**config.mk**
```make
export PLATFORM = asap7
export DESIGN_NAME = fetch_unit
export DESIGN_NICKNAME = d
export VERILOG_FILES = /design/src/rtl/cpu_pkg.sv /design/src/rtl/fetch_read_pipe.sv /design/src/rtl/fetch_unit.sv
export SDC_FILE = /design/constraint.sdc
export NUM_CORES = 1
export LEC_CHECK = 0
export BUFFER_PORTS_ARGS = -buffer_cell BUFx2_ASAP7_75t_R
export CAP_MARGIN = 40
export CORE_MARGIN = 1
export CORE_UTILIZATION = 27
export CORNER = TC
export CTS_CLUSTER_DIAMETER = 8
export DETAILED_ROUTE_END_ITERATION = 16
export PLACE_DENSITY = 0.52
export SLEW_MARGIN = 0
export SYNTH_ARGS = -nofsm -noshare
export SYNTH_HDL_FRONTEND = slang
export SYNTH_SLANG_ARGS = --single-unit
```
**constraint.sdc**
```tcl
# times in ps, capacitances in fF
create_clock -name clk -period 635 [get_ports clk]
set_input_delay 127 -clock clk [delete_from_list [all_inputs] [get_ports clk]]
set_output_delay 127 -clock clk [all_outputs]
set_load 1 [all_outputs]
```
**src/rtl/cpu_pkg.sv**
```systemverilog
// Shared CPU definitions: PC source select encodings, fetch FSM states and
// the NOP encoding that the instruction register resets to.
package cpu_pkg;

   localparam logic [1:0] PC_RST = 2'b00;
   localparam logic [1:0] PC_INC = 2'b01;
   localparam logic [1:0] PC_BR  = 2'b10;
   localparam logic [1:0] PC_DP  = 2'b11;

   typedef enum logic [1:0] {
      FS_IDLE  = 2'b00,
      FS_REQ   = 2'b01,
      FS_WAIT  = 2'b10,
      FS_READY = 2'b11
   } fetch_state_t;

   localparam logic [31:0] NOP = 32'h0000_0000;

endpackage

```
**src/rtl/fetch_read_pipe.sv**
```systemverilog
// Read-valid shift register: tracks an outstanding RAM read for LAT cycles.
// A synchronous flush drops every read in flight so stale data is never used.
module fetch_read_pipe #(
   parameter int LAT = 1
) (
   input  logic clk,
   input  logic rst_n,
   input  logic flush_i,
   input  logic valid_i,
   output logic valid_o
);

   logic [LAT-1:0] sr_q;
   logic [LAT-1:0] sr_d;

   always_comb begin
      sr_d = (sr_q << 1) | LAT'(valid_i);
      if (flush_i) begin
         sr_d = '0;
      end
   end

   always_ff @(posedge clk or negedge rst_n) begin
      if (!rst_n) begin
         sr_q <= '0;
      end else begin
         sr_q <= sr_d;
      end
   end

   assign valid_o = sr_q[LAT-1];

endmodule

```
**src/rtl/fetch_unit.sv**
```systemverilog
// Instruction fetch stage: program counter, RAM port-1 read issue, read
// buffer and instruction register, tolerant of 1..3 cycle read latency.
//
// state    | meaning
// ---------+------------------------------------------------------------
// FS_IDLE  | after reset, no fetch started yet; load_ir is ignored
// FS_REQ   | one cycle, ram_ren high with ram_raddr = pc
// FS_WAIT  | READ_LAT cycles, read in flight; data arrives on the last
// FS_READY | read buffer holds the word at pc
module fetch_unit
   import cpu_pkg::*;
#(
   parameter int              ADDR_W   = 11,
   parameter logic [ADDR_W-1:0] RESET_PC = '0,
   parameter int              READ_LAT = 1
) (
   input  logic              clk,
   input  logic              rst_n,
   input  logic              load_pc,
   input  logic [1:0]        sel_pc,
   input  logic [ADDR_W-1:0] branch_addr,
   input  logic [ADDR_W-1:0] dp_addr,
   input  logic              load_ir,
   input  logic [31:0]       ram_rdata,
   output logic [ADDR_W-1:0] ram_raddr,
   output logic              ram_ren,
   output logic [ADDR_W-1:0] pc,
   output logic [ADDR_W-1:0] pc_plus2,
   output logic [31:0]       instr,
   output logic              ir_valid,
   output logic              fetch_busy
);

   fetch_state_t      fs_q;
   logic [ADDR_W-1:0] pc_q;
   logic [ADDR_W-1:0] pc_d;
   logic              started_q;
   logic              ram_ren_q;
   logic [31:0]       buf_q;
   logic [31:0]       ir_q;
   logic              ir_valid_q;
   logic              ir_pending_q;
   logic              pipe_valid;
   logic              arrival;

   fetch_read_pipe #(
      .LAT (READ_LAT)
   ) u_read_pipe (
      .clk     (clk),
      .rst_n   (rst_n),
      .flush_i (load_pc),
      .valid_i (fs_q == FS_REQ),
      .valid_o (pipe_valid)
   );

   assign arrival = pipe_valid && (fs_q == FS_WAIT);

   // The very first PC+1 after reset fetches RESET_PC itself.
   always_comb begin
      pc_d = pc_q;
      case (sel_pc)
         PC_RST:  pc_d = RESET_PC;
         PC_INC:  pc_d = started_q ? (pc_q + ADDR_W'(1)) : pc_q;
         PC_BR:   pc_d = branch_addr;
         PC_DP:   pc_d = dp_addr;
         default: pc_d = pc_q;
      endcase
   end

   always_ff @(posedge clk or negedge rst_n) begin
      if (!rst_n) begin
         fs_q         <= FS_IDLE;
         pc_q         <= RESET_PC;
         started_q    <= 1'b0;
         ram_ren_q    <= 1'b0;
         buf_q        <= NOP;
         ir_q         <= NOP;
         ir_valid_q   <= 1'b0;
         ir_pending_q <= 1'b0;
      end else begin
         ram_ren_q <= load_pc;

         if (load_pc) begin
            pc_q      <= pc_d;
            started_q <= 1'b1;
            fs_q      <= FS_REQ;
         end else begin
            case (fs_q)
               FS_REQ:  fs_q <= FS_WAIT;
               FS_WAIT: if (arrival) fs_q <= FS_READY;
               default: fs_q <= fs_q;
            endcase
         end

         if (arrival && !load_pc) begin
            buf_q <= ram_rdata;
         end

         // A same-cycle load_ir still captures old data; load_pc below
         // then overrides ir_valid so the new fetch is not marked ready.
         if (load_ir && (fs_q == FS_READY)) begin
            ir_q       <= buf_q;
            ir_valid_q <= 1'b1;
         end else if (arrival && (load_ir || (ir_pending_q && !load_pc))) begin
            ir_q       <= ram_rdata;
            ir_valid_q <= 1'b1;
         end

         if (load_pc || arrival) begin
            ir_pending_q <= 1'b0;
         end else if (load_ir && ((fs_q == FS_REQ) || (fs_q == FS_WAIT))) begin
            ir_pending_q <= 1'b1;
         end

         if (load_pc) begin
            ir_valid_q <= 1'b0;
         end
      end
   end

   assign pc         = pc_q;
   assign pc_plus2   = pc_q + ADDR_W'(2);
   assign ram_raddr  = pc_q;
   assign ram_ren    = ram_ren_q;
   assign instr      = ir_q;
   assign ir_valid   = ir_valid_q;
   assign fetch_busy = (fs_q == FS_REQ) || (fs_q == FS_WAIT) || ir_pending_q;

endmodule
```
**asap7_excerpts/config.mk**
```make
# Excerpt of asap7/config.mk
# The design's config.mk overrides what is set with ?=.
export DONT_USE_CELLS          = *x1p*_ASAP7* *xp*_ASAP7*
export DONT_USE_CELLS          += SDF* ICG*
export IO_PLACER_H             ?= M4
export IO_PLACER_V             ?= M5
export MIN_ROUTING_LAYER       ?= M2
export MIN_CLK_ROUTING_LAYER   ?= M4
export MAX_ROUTING_LAYER       ?= M7
```
**asap7_excerpts/tech.lef**
```lef
# Excerpt of asap7/lef/asap7_tech_1x_201209.lef
LAYER M2
  TYPE ROUTING ;
  DIRECTION HORIZONTAL ;
  WIDTH 0.018 ;
  PITCH 0.045 0.036 ;
END M2
LAYER M3
  TYPE ROUTING ;
  DIRECTION VERTICAL ;
  PITCH 0.036 ;
  WIDTH 0.018 ;
END M3
LAYER M4
  TYPE ROUTING ;
  DIRECTION HORIZONTAL ;
  PITCH 0.048 ;
  WIDTH 0.024 ;
END M4
LAYER M5
  TYPE ROUTING ;
  DIRECTION VERTICAL ;
  PITCH 0.048 ;
  WIDTH 0.024 ;
END M5
LAYER M6
  TYPE ROUTING ;
  DIRECTION HORIZONTAL ;
  PITCH 0.064 ;
  WIDTH 0.032 ;
END M6
LAYER M7
  TYPE ROUTING ;
  DIRECTION VERTICAL ;
  PITCH 0.064 ;
  WIDTH 0.032 ;
  TYPE ROUTING ;
  DIRECTION VERTICAL ;
END M7
# Excerpt of asap7/lef/asap7sc7p5t_28_R_1x_220121a.lef
SITE asap7sc7p5t
  CLASS CORE ;
  SIZE 0.054 BY 0.270 ;
END asap7sc7p5t
```
**asap7_excerpts/setRC.tcl**
```tcl
# Excerpt of asap7/setRC.tcl
# kohm/um and fF/um, for estimates until the routed wires are extracted.
set_layer_rc -layer M2 -resistance 4.62311E-02 -capacitance 1.84542E-01
set_layer_rc -layer M3 -resistance 3.63251E-02 -capacitance 1.53955E-01
set_layer_rc -layer M4 -resistance 2.03083E-02 -capacitance 1.89434E-01
set_layer_rc -layer M5 -resistance 1.93005E-02 -capacitance 1.71593E-01
set_layer_rc -layer M6 -resistance 1.18619E-02 -capacitance 1.76146E-01
set_layer_rc -layer M7 -resistance 1.25311E-02 -capacitance 1.47030E-01
set_wire_rc -signal -resistance 3.23151E-02 -capacitance 1.73323E-01
set_wire_rc -clock -resistance 5.13971E-02 -capacitance 1.44549E-01
```
**asap7_excerpts/cells.lib**
```liberty
/* Parts of the Liberty data used for synthesis and timing (excerpt, values as in the source).
   Cells: for some kinds of gate, the type with the most instances after synthesis of run 1. It also
   covers part of the worst setup path after layout of run 1. Delay tables are given for some arcs
   of that path. Of an arc's conditions, only those that set its delay on the path are kept. Units
   and nominal conditions, the same in each file, are given once. Other cells, attributes and tables
   are omitted. */
/* asap7/lib/NLDM/asap7sc7p5t_AO_RVT_TT_nldm_211120.lib.gz */
library (asap7sc7p5t_AO_RVT_TT_nldm_211120) {
  delay_model : table_lookup;
  capacitive_load_unit (1,ff);
  leakage_power_unit : "1pW";
  time_unit : "1ps";
  voltage_unit : "1V";
  input_threshold_pct_fall : 50;
  input_threshold_pct_rise : 50;
  nom_temperature : 25;
  nom_voltage : 0.7;
  output_threshold_pct_fall : 50;
  output_threshold_pct_rise : 50;
  slew_lower_threshold_pct_fall : 10;
  slew_lower_threshold_pct_rise : 10;
  slew_upper_threshold_pct_fall : 90;
  slew_upper_threshold_pct_rise : 90;
  operating_conditions (PVT_0P7V_25C) {
    process : 1;
    temperature : 25;
    voltage : 0.7;
  }
  cell (AO21x1_ASAP7_75t_R) {
    area : 0.08748;
    leakage_power () {
      value : 121.333;
    }
    pin (Y) {
      direction : output;
      function : "(A1 * A2) + (B)";
    }
    pin (A1) {
      direction : input;
      capacitance : 0.556025;
      rise_capacitance : 0.556025;
      fall_capacitance : 0.547479;
    }
    pin (A2) {
      direction : input;
      capacitance : 0.57002;
      rise_capacitance : 0.57002;
      fall_capacitance : 0.56961;
    }
    pin (B) {
      direction : input;
      capacitance : 0.570737;
      rise_capacitance : 0.56451;
      fall_capacitance : 0.570737;
    }
  }
}
/* asap7/lib/NLDM/asap7sc7p5t_INVBUF_RVT_TT_nldm_220122.lib.gz */
library (asap7sc7p5t_INVBUF_RVT_TT_nldm_211120) {
  lu_table_template (delay_template_7x7_x1) {
    variable_1 : input_net_transition;
    variable_2 : total_output_net_capacitance;
  }
  cell (BUFx2_ASAP7_75t_R) {
    area : 0.0729;
    leakage_power () {
      value : 136.426;
    }
    pin (Y) {
      direction : output;
      function : "A";
      timing () {
        related_pin : "A";
        timing_sense : positive_unate;
        timing_type : combinational;
        cell_fall (delay_template_7x7_x1) {
          index_1 ("5, 10, 20, 40, 80, 160, 320");
          index_2 ("1.44, 2.88, 5.76, 11.52, 23.04, 46.08, 92.16");
          values ( \
            "18.469, 21.5177, 26.7805, 36.4587, 55.2937, 92.8053, 167.651", \
            "20.1543, 23.2247, 28.4881, 38.1668, 57.0363, 94.5265, 169.396", \
            "23.8343, 26.8191, 32.0155, 41.7962, 60.6564, 98.2173, 173.081", \
            "30.2713, 33.4216, 38.7057, 48.4234, 67.1997, 104.667, 179.54", \
            "39.1506, 42.5447, 48.1008, 57.9234, 76.8625, 114.324, 189.127", \
            "51.4428, 55.2048, 61.1634, 71.2342, 90.1515, 127.804, 202.553", \
            "67.8243, 72.1925, 78.8022, 89.4095, 108.375, 145.638, 220.33" \
          );
        }
      }
    }
    pin (A) {
      direction : input;
      capacitance : 0.534279;
      rise_capacitance : 0.534279;
      fall_capacitance : 0.53423;
    }
  }
  cell (INVx1_ASAP7_75t_R) {
    area : 0.04374;
    leakage_power () {
      value : 51.1588;
    }
    pin (Y) {
      direction : output;
      function : "!A";
    }
    pin (A) {
      direction : input;
      capacitance : 0.619928;
      rise_capacitance : 0.619928;
      fall_capacitance : 0.619647;
    }
  }
}
/* asap7/lib/NLDM/asap7sc7p5t_SEQ_RVT_TT_nldm_220123.lib */
library (asap7sc7p5t_SEQ_RVT_TT_nldm_220123) {
  cell (DFFASRHQNx1_ASAP7_75t_R) {
    area : 0.37908;
    leakage_power () {
      value : 288.555;
    }
    pin (QN) {
      direction : output;
      function : "IQN";
    }
    pin (CLK) {
      direction : input;
      capacitance : 0.462899;
      rise_capacitance : 0.462899;
      fall_capacitance : 0.461096;
    }
    pin (D) {
      direction : input;
      capacitance : 0.561679;
      rise_capacitance : 0.561679;
      fall_capacitance : 0.558755;
    }
    pin (RESETN) {
      direction : input;
      capacitance : 0.73979;
      rise_capacitance : 0.73979;
      fall_capacitance : 0.737324;
    }
    pin (SETN) {
      direction : input;
      capacitance : 1.07945;
      rise_capacitance : 1.07724;
      fall_capacitance : 1.07945;
    }
    ff (IQN,IQNN) {
      clear : "!SETN";
      clocked_on : "CLK";
      next_state : "!D";
      preset : "!RESETN";
    }
  }
}
/* asap7/lib/NLDM/asap7sc7p5t_SIMPLE_RVT_TT_nldm_211120.lib.gz */
library (asap7sc7p5t_SIMPLE_RVT_TT_nldm_211120) {
  lu_table_template (delay_template_7x7_x1) {
    variable_1 : input_net_transition;
    variable_2 : total_output_net_capacitance;
  }
  cell (OR3x2_ASAP7_75t_R) {
    area : 0.10206;
    pin (Y) {
      direction : output;
      function : "(A) + (B) + (C)";
      timing () {
        related_pin : "B";
        timing_sense : positive_unate;
        timing_type : combinational;
        cell_fall (delay_template_7x7_x1) {
          index_1 ("5, 10, 20, 40, 80, 160, 320");
          index_2 ("1.44, 2.88, 5.76, 11.52, 23.04, 46.08, 92.16");
          values ( \
            "34.2486, 38.3978, 45.0231, 56.0311, 75.8, 113.653, 188.683", \
            "35.4206, 39.5707, 46.188, 57.2336, 76.9991, 114.833, 189.881", \
            "37.7936, 41.9452, 48.5763, 59.6367, 79.4103, 117.25, 192.278", \
            "42.6835, 46.7935, 53.415, 64.4207, 84.1853, 122.031, 197.049", \
            "50.7643, 55.0868, 61.9103, 73.1987, 93.076, 130.97, 205.968", \
            "62.7933, 67.4338, 74.4996, 86.0082, 106.103, 144.356, 219.366", \
            "81.022, 86.0002, 93.5803, 105.477, 125.958, 164.139, 239.452" \
          );
        }
      }
    }
    pin (A) {
      direction : input;
      capacitance : 0.59146;
      rise_capacitance : 0.59146;
      fall_capacitance : 0.590717;
    }
    pin (B) {
      direction : input;
      capacitance : 0.551112;
      rise_capacitance : 0.539741;
      fall_capacitance : 0.551112;
    }
    pin (C) {
      direction : input;
      capacitance : 0.58047;
      rise_capacitance : 0.568895;
      fall_capacitance : 0.58047;
    }
  }
  cell (XNOR2x1_ASAP7_75t_R) {
    area : 0.17496;
    pin (Y) {
      direction : output;
      function : "(A * B) + (!A * !B)";
      timing () {
        related_pin : "B";
        timing_sense : positive_unate;
        timing_type : combinational;
        when : "A";
        cell_fall (delay_template_7x7_x1) {
          index_1 ("5, 10, 20, 40, 80, 160, 320");
          index_2 ("0.72, 1.44, 2.88, 5.76, 11.52, 23.04, 46.08");
          values ( \
            "17.3507, 19.8004, 24.2503, 32.6754, 49.1452, 81.8777, 147.213", \
            "19.1761, 21.5968, 26.0556, 34.4887, 50.9703, 83.7253, 149.04", \
            "22.696, 25.1206, 29.5674, 38.0097, 54.4997, 87.2699, 152.594", \
            "28.4958, 30.9651, 35.5032, 43.9435, 60.4816, 93.2513, 158.608", \
            "36.5114, 39.0664, 43.6352, 52.0927, 68.6626, 101.473, 166.807", \
            "47.3347, 50.1134, 54.8961, 63.4127, 79.9219, 112.735, 178.112", \
            "62.1633, 65.3265, 70.4781, 79.2042, 95.6688, 128.389, 193.74" \
          );
        }
      }
    }
    pin (A) {
      direction : input;
      capacitance : 1.51956;
      rise_capacitance : 1.48636;
      fall_capacitance : 1.51956;
    }
    pin (B) {
      direction : input;
      capacitance : 1.51635;
      rise_capacitance : 1.50544;
      fall_capacitance : 1.51635;
    }
  }
}
```
# [The excerpt's cells in the synthesized netlist of run 1]
[synth_cells_by_type] cell_type="INVx1" count=89 area_um2=3.893
[synth_cells_by_type] cell_type="DFFASRHQNx1" count=82 area_um2=31.085
[synth_cells_by_type] cell_type="AO21x1" count=81 area_um2=7.086
[synth_cells_by_type] cell_type="BUFx2" count=42 area_um2=3.062
[synth_cells_by_type] cell_type="XNOR2x1" count=1 area_um2=0.175
[synth_cells_by_type] cell_type="OR3x2" count=1 area_um2=0.102
[synth_cells_by_type] cell_type="other types (26)" count=230 area_um2=24.407
[synth_cells_by_type] cell_type="all cells" count=526 area_um2=69.809

# [Slew, load and delay along the final worst setup path of run 1]
# Extracted parasitics: loads include the wires, and delays are computed at the effective capacitance, not at the whole load.
[layout_path_start] path_kind="reg-to-output" launch_clk_at_ps=65.4
[layout_path_arcs] cell_type="DFFASRHQNx1" arc="CLK->QN" edge_in_out="rise->fall" input_wire_delay_ps=0.0 in_slew_ps=27.4 output_load_fF=8.19 arc_delay_ps=96.4
[layout_path_arcs] cell_type="OR4x1" arc="A->Y" edge_in_out="fall->fall" input_wire_delay_ps=0.8 in_slew_ps=75.6 output_load_fF=7.91 arc_delay_ps=77.6
[layout_path_arcs] cell_type="OR3x2" arc="B->Y" edge_in_out="fall->fall" input_wire_delay_ps=1.1 in_slew_ps=65.9 output_load_fF=3.39 arc_delay_ps=53.2
[layout_path_arcs] cell_type="OR2x2" arc="B->Y" edge_in_out="fall->fall" input_wire_delay_ps=0.5 in_slew_ps=22.6 output_load_fF=1.57 arc_delay_ps=28.4
[layout_path_arcs] cell_type="XNOR2x1" arc="B->Y" edge_in_out="fall->fall" input_wire_delay_ps=0.1 in_slew_ps=12.0 output_load_fF=0.66 arc_delay_ps=19.7
[layout_path_arcs] cell_type="BUFx2" arc="A->Y" edge_in_out="fall->fall" input_wire_delay_ps=0.1 in_slew_ps=12.9 output_load_fF=1.24 arc_delay_ps=20.8
[layout_path_end] arrival_ps=364.1 t_required_ps=508.0 setup_slack_ps=143.9

==> reports/metrics.yaml, run 1 <==
powerDensity_nw_per_um2: 5470
wl_per_cell_um: 2.10
combPwrFrac_pct: 30.8
power.switching_mw: 0.158
clk_path_buf_depth: 2
maxCapViolCount: 0
seq_area_sq_um: 31.1
gr-usage-m4_pct: 2.77
end_kind: "output pin"
areaGrowthSynthToFinish_pct: 20.8
p_seq_share_pct: 48.4
final_cells: 823
clockRootBuffer: "BUFx4"
fillers: 1305
dp_hpwl_um: 1160
vdd_ir_drop_max_mv: 1.45
rows: 59
crit_start: "pc[1]$_DFFE_PN0P_"
routed_wl_um: 1730
cts_sinks: 82
yosys_warnings: 1
num_vias: 5407
worstPathCellList: "OR4x1 > OR3x2 > OR2x2 > XNOR2x1 > BUFx2"
yosysSeqAreaShare_pct: 44.5
io_pins: 128
cts_max_level: 3
portBuffers: 127
switching_share_pct: 34.2
layout-drive-gt1-share_pct: 27.1
tightestPinTransition_ps: 138
cts_resized: 0
grt_busiest_layer: "M2"
power.internal_mw: 0.303
avgViaCountPerCell: 6.57
grt_pass1_vias: 4865
grt.overflow.total: 0
holdCritPathClass: "flip-flop to flip-flop"
grtUsageTotal_pct: 6.42
synth_area_leader_cell: "DFFASRHQNx1"
fp.coreArea_sq_um: 255
antenna_cells: 0
arrival_ps: 364
clock_latency_ps: 65
maxSlewViolCount: 0
critPathBufInv: 1
avgSynthCellArea_sq_um: 0.133
max_slew_margin_pct: 56.7
numCtsBuffers: 9
drcViolationCount: 0
yosys-top-cells-area: "DFFASRHQNx1 45%, AO21x1 10%, AOI21x1 6.0%"
dieHeight_um: 18.1
post-route-period-util_pct: 77.3
die_w_um: 18.1
cts_setup_buffers: 0
max_freq_ghz: 2.04
grt_max_degree: 55
start_util_pct: 27.3
wl_m2_um: 735
status: "finished clean"
critPathCapture: "pc_plus2[10]"
synth_seq_cells: 82
synthCells: 526
reg2reg_depth: 5
cp.required_ps: 508
tns_ps: 0
gp_congestion: 0.523
grt_pass1_wl_um: 2650
cts_tree: "built"
slowest_stage: "DFFASRHQNx1"
regToRegStartpoint: "u_read_pipe.valid_o$_DFF_PN0_"
setup_viol: 0
multi_input_area_sq_um: 30.3
nets: 760
path_class: "flip-flop to output pin"
cp.depth: 5
skew_ps: 3.91
synth.distinct_cells: 32
ant_nets: 0
use_m3_pct: 11.5
reg2reg_to: "instr[7]$_DFFE_PN0P_"
worst-path-max-fanout: 11
m4_length_um: 178
period_needed_ps: 491
clkPwrFrac_pct: 20.8
netlist_area_sq_um: 69.8
rsz0062_at_grt: "no"
m3_length_um: 747
clk_pin_slew_ps: 29
hold_viol_final: 0
critical_path.top_delay_family: "simple AND/OR/NAND/NOR gates"
m2_usage_pct: 15.5
first_iter_violations: 144
power.leakage_nw: 52.6
synth_top_area_share_pct: 44.5
first_pass_iters: 2
ctsHoldBuffers: 0
cp_slowest_stage_delay_ps: 96
place_inst: 806
start_kind: "flip-flop"
die_area_sq_um: 327
r2r_setup_slack_ps: 285
==> logic make-up after synthesis <==
logic type             Yosys count  share of synthesized area, %
AO/OA/AOI/OAI                  153                          22.7
XOR/XNOR                         6                          1.40
other                            1                        0.0627
AND/OR/NAND/NOR                140                          19.2
buffers and inverters          144                          12.1
flip-flops                      82                          44.5
==> final cells by class <==
type,count,area share (%)
Timing Repair Buffer,137,12.3
Tie cell,82,4.25
Inverter,89,4.62
Clock buffer,11,1.42
Multi-Input combinational cell,299,35.9
Tap cell,118,4.08
Clock inverter,5,0.536
Sequential cell,82,36.9
==> cells in the mapped netlist <==
library cell / instances
OR2x2: 5
OA21x2: 6
AO32x1: 7
XNOR2x1: 1
NAND2x1: 3
OR3x1: 6
AO31x2: 2
XNOR2x2: 4
AO21x1: 81
INVx1: 89
AND4x1: 34
OAI22x1: 1
AND3x1: 1
OA211x2: 3
XOR2x2: 1
OR3x2: 1
OR5x1: 2
AOI21x1: 36
AO22x2: 1
AO221x1: 3
BUFx2: 42
NOR2x1: 35
BUFx5: 1
NOR3x1: 1
DFFASRHQNx1: 82
AO22x1: 6
TIEHIx1: 1
BUFx3: 7
OAI21x1: 7
AND2x2: 15
BUFx6f: 5
OR4x1: 37
==> sequential cells by signal, summed over array words and instances, names as in the netlist <==
name,count
started_q,1
instr,32
u_read_pipe.valid_o,1
fs_q,2
ir_pending_q,1
buf_q,32
pc,11
ir_valid,1
ram_ren,1
==> per-layer routing <==
layer | vias up | share of wire (%)
M7 | - | 0
M6 | 0 | 0
M5 | 0 | 3.9
M4 | 68 | 10
M3 | 299 | 43
M2 | 2996 | 43
M1 | 2044 | -
==> worst min-delay path by stage <==
| stage | start | end | slack [ps] | cells past startpoint |
|---|---|---|---|---|
| global route | instr[15]$_DFFE_PN0P_ | instr[15]$_DFFE_PN0P_ | 58 | 1 |
| global placement | instr[30]$_DFFE_PN0P_ | instr[30]$_DFFE_PN0P_ | 58 | 1 |
| finish | instr[15]$_DFFE_PN0P_ | instr[15]$_DFFE_PN0P_ | 56 | 1 |
| detailed placement | instr[26]$_DFFE_PN0P_ | instr[26]$_DFFE_PN0P_ | 58 | 1 |
| CTS | instr[30]$_DFFE_PN0P_ | instr[30]$_DFFE_PN0P_ | 57 | 1 |
| floorplan | ir_valid$_DFFE_PN0P_ | ir_valid$_DFFE_PN0P_ | 56 | 1 |
==> worst reg2reg max path: stages (launching register included) <==
cell         delay [ps]
DFFASRHQNx1          62
INVx1                18
OA21x2               73
NAND2x1              92
BUFx3                73
AOI21x1              27
==> through the flow <==
stage	setup slack, ps	hold slack (ps)	total power [mW]	cell area (sq um)	utilization, %
after floorplan	271	55.7	0.326	73.4	-
after global placement	206	58.0	0.370	82.3	32.2
after detailed placement	201	58.1	0.371	82.3	32.2
after CTS	140	57.3	0.465	84.0	32.9
after global routing	129	57.8	0.480	84.3	33.0
final	144	56.3	0.461	84.3	33.0
==> power by group through the flow <==
stage	logic, mW	registers (mW)	clock network (mW)
after floorplan	0.104	0.222	0
after global placement	0.142	0.228	0
after detailed placement	0.143	0.228	0
after CTS	0.143	0.223	0.0980
after global routing	0.152	0.226	0.103
final	0.142	0.223	0.0960
==> cell usage in the layout (no fill, tap or decap), types with 2 or more instances in the layout <==
| cell type | count |
|---|---|
| OA21x2 | 6 |
| BUFx4 | 9 |
| AND4x1 | 34 |
| NAND2x1 | 3 |
| XNOR2x2 | 4 |
| OR2x2 | 5 |
| OA211x2 | 3 |
| BUFx3 | 10 |
| AO31x2 | 2 |
| OAI21x1 | 7 |
| OR4x1 | 37 |
| BUFx2 | 127 |
| DFFASRHQNx1 | 82 |
| INVx1 | 89 |
| OR3x1 | 6 |
| OR5x1 | 2 |
| AOI21x1 | 36 |
| AO32x1 | 7 |
| INVx3 | 2 |
| TIEHIx1 | 82 |
| AND2x2 | 15 |
| AO22x1 | 6 |
| AO21x1 | 81 |
| NOR2x1 | 35 |
| AO221x1 | 3 |
No activity file was read; power rests on OpenSTA's default activity.
==> run 2: changes to the inputs <==
Settings changed: PLACE_DENSITY 0.52 to 0.54.
Clock period 635 ps to 394 ps, I/O delays scaled along.
==> run 2 against run 1 <==
Compared with the run above: critical path depth is the same; via count grew 1.9%; largest power group unchanged; total power grew 63%; flip-flop and latch count is the same; final cell count grew 1.5%; setup slack lost 130 ps.
==> reports/metrics.yaml, run 2 (synthesized netlist as in run 1, its figures left out) <==
dp_slack_ps: 76.1  # -125 ps
grtUsageTotal_pct: 6.59  # +0.18 points
nets: 772  # +1.6%
cts_sinks: 82  # unchanged
fp.coreArea_sq_um: 255  # unchanged
areaGrowthSynthToFinish_pct: 22.4
final_common_cell: "BUFx2"
switching_share_pct: 34.7  # +0.43 points
num_vias: 5511  # +1.9%
first_pass_iters: 4  # +2
rows: 59  # unchanged
power.leakage_nw: 54.6  # +3.8%
io_pins: 128  # unchanged
clk_path_buf_depth: 2  # unchanged
dp_hpwl_um: 1210  # +4.3%
clockRootBuffer: "BUFx4"
grt_pass1_vias: 5216  # +7.2%
end_kind: "output pin"
layout_common_cells: "125 x BUFx2, 89 x INVx1, 82 x DFFASRHQNx1, 82 x TIEHIx1, 81 x AO21x1"
clk_pin_slew_ps: 28  # about the same
cts_tree: "built"
wl_per_cell_um: 2.11  # +0.67%
die_w_um: 18.1  # unchanged
power.switching_mw: 0.261  # +66%
layout-drive-gt1-share_pct: 28.5  # +1.4 points
routed.top_layer: "M5"
tightestPinTransition_ps: 156  # +17.3 ps
setup_viol: 0  # unchanged
ant_nets: 0  # unchanged
placed_area_sq_um: 83.3  # +1.2%
gp_congestion: 0.519  # -0.67%
hold_viol_final: 0  # unchanged
finalInstanceArea_sq_um: 85.5  # +1.4%
p_seq_share_pct: 47.3  # -1.1 points
die_area_sq_um: 327  # unchanged
avgViaCountPerCell: 6.60  # +0.46%
clkPwrFrac_pct: 21.1  # +0.3 points
p_total_mw: 0.754  # +63%
grt_pass1_wl_um: 2740  # +3.4%
start_kind: "flip-flop"
start_util_pct: 27.3  # unchanged
max_slew_margin_pct: 51.3  # -5.4 points
maxCapViolCount: 0  # unchanged
fillers: 1332  # +2.1%
post-route-period-util_pct: 97.5
layout_setup_ws_ps: 9.78  # -134 ps
grt_max_degree: 64  # +16%
grt.overflow.total: 0  # unchanged
m4_length_um: 201  # +13%
drcViolationCount: 0  # unchanged
worst-path-max-fanout: 5  # -6
max_freq_ghz: 2.60
period_needed_ps: 384
numCtsBuffers: 9  # unchanged
wl_m2_um: 707  # -3.8%
multi_input_area_sq_um: 30.3  # about the same
path_class: "flip-flop to output pin"
vdd_ir_drop_max_mv: 4.63  # +220%
combPwrFrac_pct: 31.6  # +0.8 points
cp.required_ps: 315  # -193 ps
seq_area_sq_um: 31.1  # unchanged
powerDensity_nw_per_um2: 8820  # +61%
maxSlewViolCount: 0  # unchanged
antenna_cells: 0  # unchanged
portBuffers: 127  # unchanged
holdCritPathClass: "input port to flip-flop"
dieHeight_um: 18.1  # unchanged
cts_max_level: 3  # unchanged
status: "finished clean"
first_iter_violations: 120  # -17%
routed_wl_um: 1770  # +2.1%
m3_length_um: 798  # +6.8%
clock_latency_ps: 67  # +2 ps
arrival_ps: 305  # -59 ps
power.internal_mw: 0.492  # +62%
skew_ps: 4.58  # +0.671 ps
-- run 2: cell types whose count changed in the layout (fill, tap and decap cells not counted) --
cell	previous run	this run
BUFx16f	1	0
BUFx2	127	125
BUFx3	10	20
BUFx6f	0	4
INVx3	2	1
INVx5	1	2
INVx6	1	2
OR3x1	6	5
OR3x2	1	2
-- run 2: power groups by stage --
stage	registers, mW	logic, mW	clock network, mW
floorplan	0.358	0.168	0
global placement	0.365	0.236	0
detailed placement	0.364	0.237	0
CTS	0.357	0.239	0.163
global route	0.361	0.254	0.170
finish	0.357	0.238	0.159
-- run 2: critical path, cell delays in order, from the launching register on --
cell,delay [ps]
DFFASRHQNx1,78
OR4x1,49
OR3x2,43
OR2x2,28
XNOR2x1,20
BUFx3,19
-- run 2: area by class of cell --
class                   count  share of cell area, %
flip-flops and latches     82                   36.4
multi-input cells         299                   35.4
repair buffers            149                   13.4
inverters                  89                   4.56
tie cells                  82                   4.20
well taps                 118                   4.03
clock buffers              10                   1.31
clock inverters             6                  0.700
-- run 2: per-stage QoR --
step	hold WS (ps)	setup TNS (ps)	std cells	util, %
final	22.7	0	835	33.4
after global routing	18.4	-1.89	835	33.4
after CTS	20.3	0	832	33.3
after detailed placement	58.6	0	815	32.6
after global placement	58.2	0	815	32.6
after floorplan	55.7	0	607	-
-- run 2: final timing paths --
| check | start | to | slack (ps) | cells past startpoint |
|---|---|---|---|---|
| worst min-delay path | load_pc | ram_ren$_DFF_PN0_ | 23 | 1 |
| min in group asynchronous | rst_n | instr[14]$_DFFE_PN0P_ | 23 | 1 |
| worst max-delay path | pc[4]$_DFFE_PN0P_ | pc_plus2[10] | 10 | 5 |
| worst max register to register | fs_q[1]$_DFFE_PN0P_ | buf_q[14]$_DFFE_PN0P_ | 114 | 5 |
| max in group asynchronous | rst_n | u_read_pipe.valid_o$_DFF_PN0_ | 265 | 2 |
| worst min register to register | instr[14]$_DFFE_PN0P_ | instr[14]$_DFFE_PN0P_ | 56 | 1 |
-- run 2: per-layer routing --
layer | GRT usage, % | vias up
M7 | 0 | -
M6 | 0 | 0
M5 | 1.72 | 0
M4 | 3.04 | 63
M3 | 12.6 | 368
M2 | 15.1 | 3013
M1 | - | 2067
-- run 2: timing repair --
| item | CTS | global route |
|---|---|---|
| setup buffers | 1 | 3 |
| gates resized for setup | 1 | 2 |
| pin swaps | 0 | 2 |
| setup endpoints to repair | 2 | 2 |
| hold buffers | 0 | 0 |
==> run 3: changes to the inputs <==
Settings changed: ABC_CLOCK_PERIOD_IN_PS set to 394, GPL_TIMING_DRIVEN set to 0, PLACE_DENSITY 0.54 to not set.
==> run 3 against run 2 <==
Compared with the run above: sequential share of layout area fell by 1.5 points; total power is 1.0% higher; register-to-register slack improved by 13 ps; first-iteration DRC count increased by 11%; wire length up 0.91%.
==> reports/metrics.yaml, run 3 (synthesized netlist as in run 1, its figures left out) <==
status: "finished clean"
die_w_um: 18.1  # unchanged
layout_setup_ws_ps: 4.86  # -4.92 ps
crit_start: "pc[5]$_DFFE_PN0P_"
grt_pass1_vias: 5324  # +2.1%
clk_path_buf_depth: 2  # unchanged
clock_latency_ps: 68  # about the same
slowest_stage: "DFFASRHQNx1"
portBuffers: 127  # unchanged
post-route-util_pct: 34.9  # +1.5 points
layout-drive-gt1-share_pct: 32.6  # +4.2 points
holdCritPathClass: "input port to flip-flop"
fillers: 1314  # -1.4%
skew_ps: 5.61  # +1.03 ps
grt.overflow.total: 0  # unchanged
worst-path-max-fanout: 6  # +1
crit_top_cell: "BUFx3"
max_slew_margin_pct: 57.0  # +5.7 points
areaGrowthSynthToFinish_pct: 27.8
post-route-period-util_pct: 98.8  # +1.2 points
first_iter_violations: 133  # +11%
cts_sinks: 82  # unchanged
io_pins: 128  # unchanged
r2r_setup_slack_ps: 127  # +13 ps
drcViolationCount: 0  # unchanged
cts_tree: "built"
grt_max_degree: 44  # -31%
layout_common_cells: "167 x BUFx2, 89 x INVx1, 82 x DFFASRHQNx1, 82 x TIEHIx1, 81 x AO21x1"
p_total_mw: 0.761  # +1.0%
m4_length_um: 175  # -13%
rsz0062_at_grt: "yes"
max_freq_ghz: 2.57  # -1.3%
period_needed_ps: 389  # +4.92 ps
start_util_pct: 27.3  # unchanged
antenna_cells: 0  # unchanged
dp_slack_ps: 49.7  # -26.4 ps
routed_wl_um: 1780  # +0.91%
min_from: "load_pc"
start_kind: "flip-flop"
vdd_ir_drop_max_mv: 2.73  # -41%
worstPathCellList: "OR3x1 > BUFx3 > OR3x2 > OR2x2 > XNOR2x1 > BUFx3"
grtUsageTotal_pct: 6.64  # +0.043 points
path_class: "flip-flop to output pin"
clockRootBuffer: "BUFx4"
power.leakage_nw: 60.2  # +10%
arrival_ps: 310  # +5 ps
first_pass_iters: 4  # unchanged
ant_nets: 0  # unchanged
final_common_cell: "BUFx2"
wl_m2_um: 704  # -0.42%
cp_slowest_stage_delay_ps: 74  # -5 ps
clk_pin_slew_ps: 31  # +3 ps
fp.coreArea_sq_um: 255  # unchanged
dieHeight_um: 18.1  # unchanged
dp_hpwl_um: 1320  # +9.2%
nets: 818  # +6.0%
maxCapViolCount: 0  # unchanged
numCtsBuffers: 9  # unchanged
cts_max_level: 3  # unchanged
end_kind: "output pin"
hold_slack_ps: 20.0  # -2.72 ps
setup_viol: 0  # unchanged
wl_per_cell_um: 2.02  # -4.4%
num_vias: 5651  # +2.5%
m3_length_um: 811  # +1.6%
avgViaCountPerCell: 6.41  # -2.8%
tightestPinTransition_ps: 138  # -18.3 ps
cp.required_ps: 315  # about the same
regToRegStartpoint: "pc[1]$_DFFE_PN0P_"
hold_viol_final: 0  # unchanged
maxSlewViolCount: 0  # unchanged
grt_pass1_wl_um: 2770  # +1.1%
die_area_sq_um: 327  # unchanged
gp_congestion: 0.537  # +3.4%
powerDensity_nw_per_um2: 8530  # -3.3%
rows: 59  # unchanged
==> run 3: final cells by class <==
type / count / area, sq um / area share (%)
clock inverters: 7 / 0.758 / 0.850
multi-input cells: 299 / 30.3 / 33.9
clock buffers: 9 / 0.919 / 1.03
inverters: 89 / 3.89 / 4.36
plain buffers: 54 / 4.37 / 4.90
repair buffers: 141 / 10.9 / 12.2
well taps: 118 / 3.44 / 3.86
tie cells: 82 / 3.59 / 4.02
flip-flops and latches: 82 / 31.1 / 34.8
==> run 3: power breakdown <==
part	switching (mW)	internal [mW]
Combinational	0.118	0.133
Sequential	0.0468	0.307
Clock	0.103	0.0528
==> run 3: metrics by stage <==
step                      instance area (sq um)  TNS (ps)  instances
after detailed placement                   86.5         0        853
after global placement                     86.1         0        852
final                                      89.2         0        881
after floorplan                            73.4         0        607
after CTS                                  89.0     -16.2        877
after global routing                       89.2     -2.99        881
==> run 3: path summary, 6_finish.rpt <==
| path | end | depth (start not counted) |
|---|---|---|
| min | ram_ren$_DFF_PN0_ | 1 |
| min reg2reg | instr[8]$_DFFE_PN0P_ | 1 |
| max in group asynchronous | pc[7]$_DFFE_PN0P_ | 2 |
| max | pc_plus2[10] | 6 |
| min in group asynchronous | instr[15]$_DFFE_PN0P_ | 1 |
| max reg2reg | pc[7]$_DFFE_PN0P_ | 6 |
==> run 3: repair_timing <==
action | in CTS | in global routing
gates resized for setup | 1 | 0
setup endpoints to repair | 4 | 6
pin swaps | 3 | 2
setup buffers | 8 | 5
hold buffers | 0 | 0
==> run 3: layer usage <==
metal | up-vias | global-route usage, %
M1 | 2159 | -
M2 | 3085 | 15.3
M3 | 329 | 12.4
M4 | 72 | 2.52
M5 | 6 | 2.64
M6 | 0 | 0
M7 | - | 0
==> run 3: worst max-delay path: cells and delay by family (launching register included) <==
family / cells / cell delay (ps)
xor gates and xnor gates: 1 / 20
buffers and inverters: 2 / 43
DFF: 1 / 74
and+or+nand+nor: 3 / 104
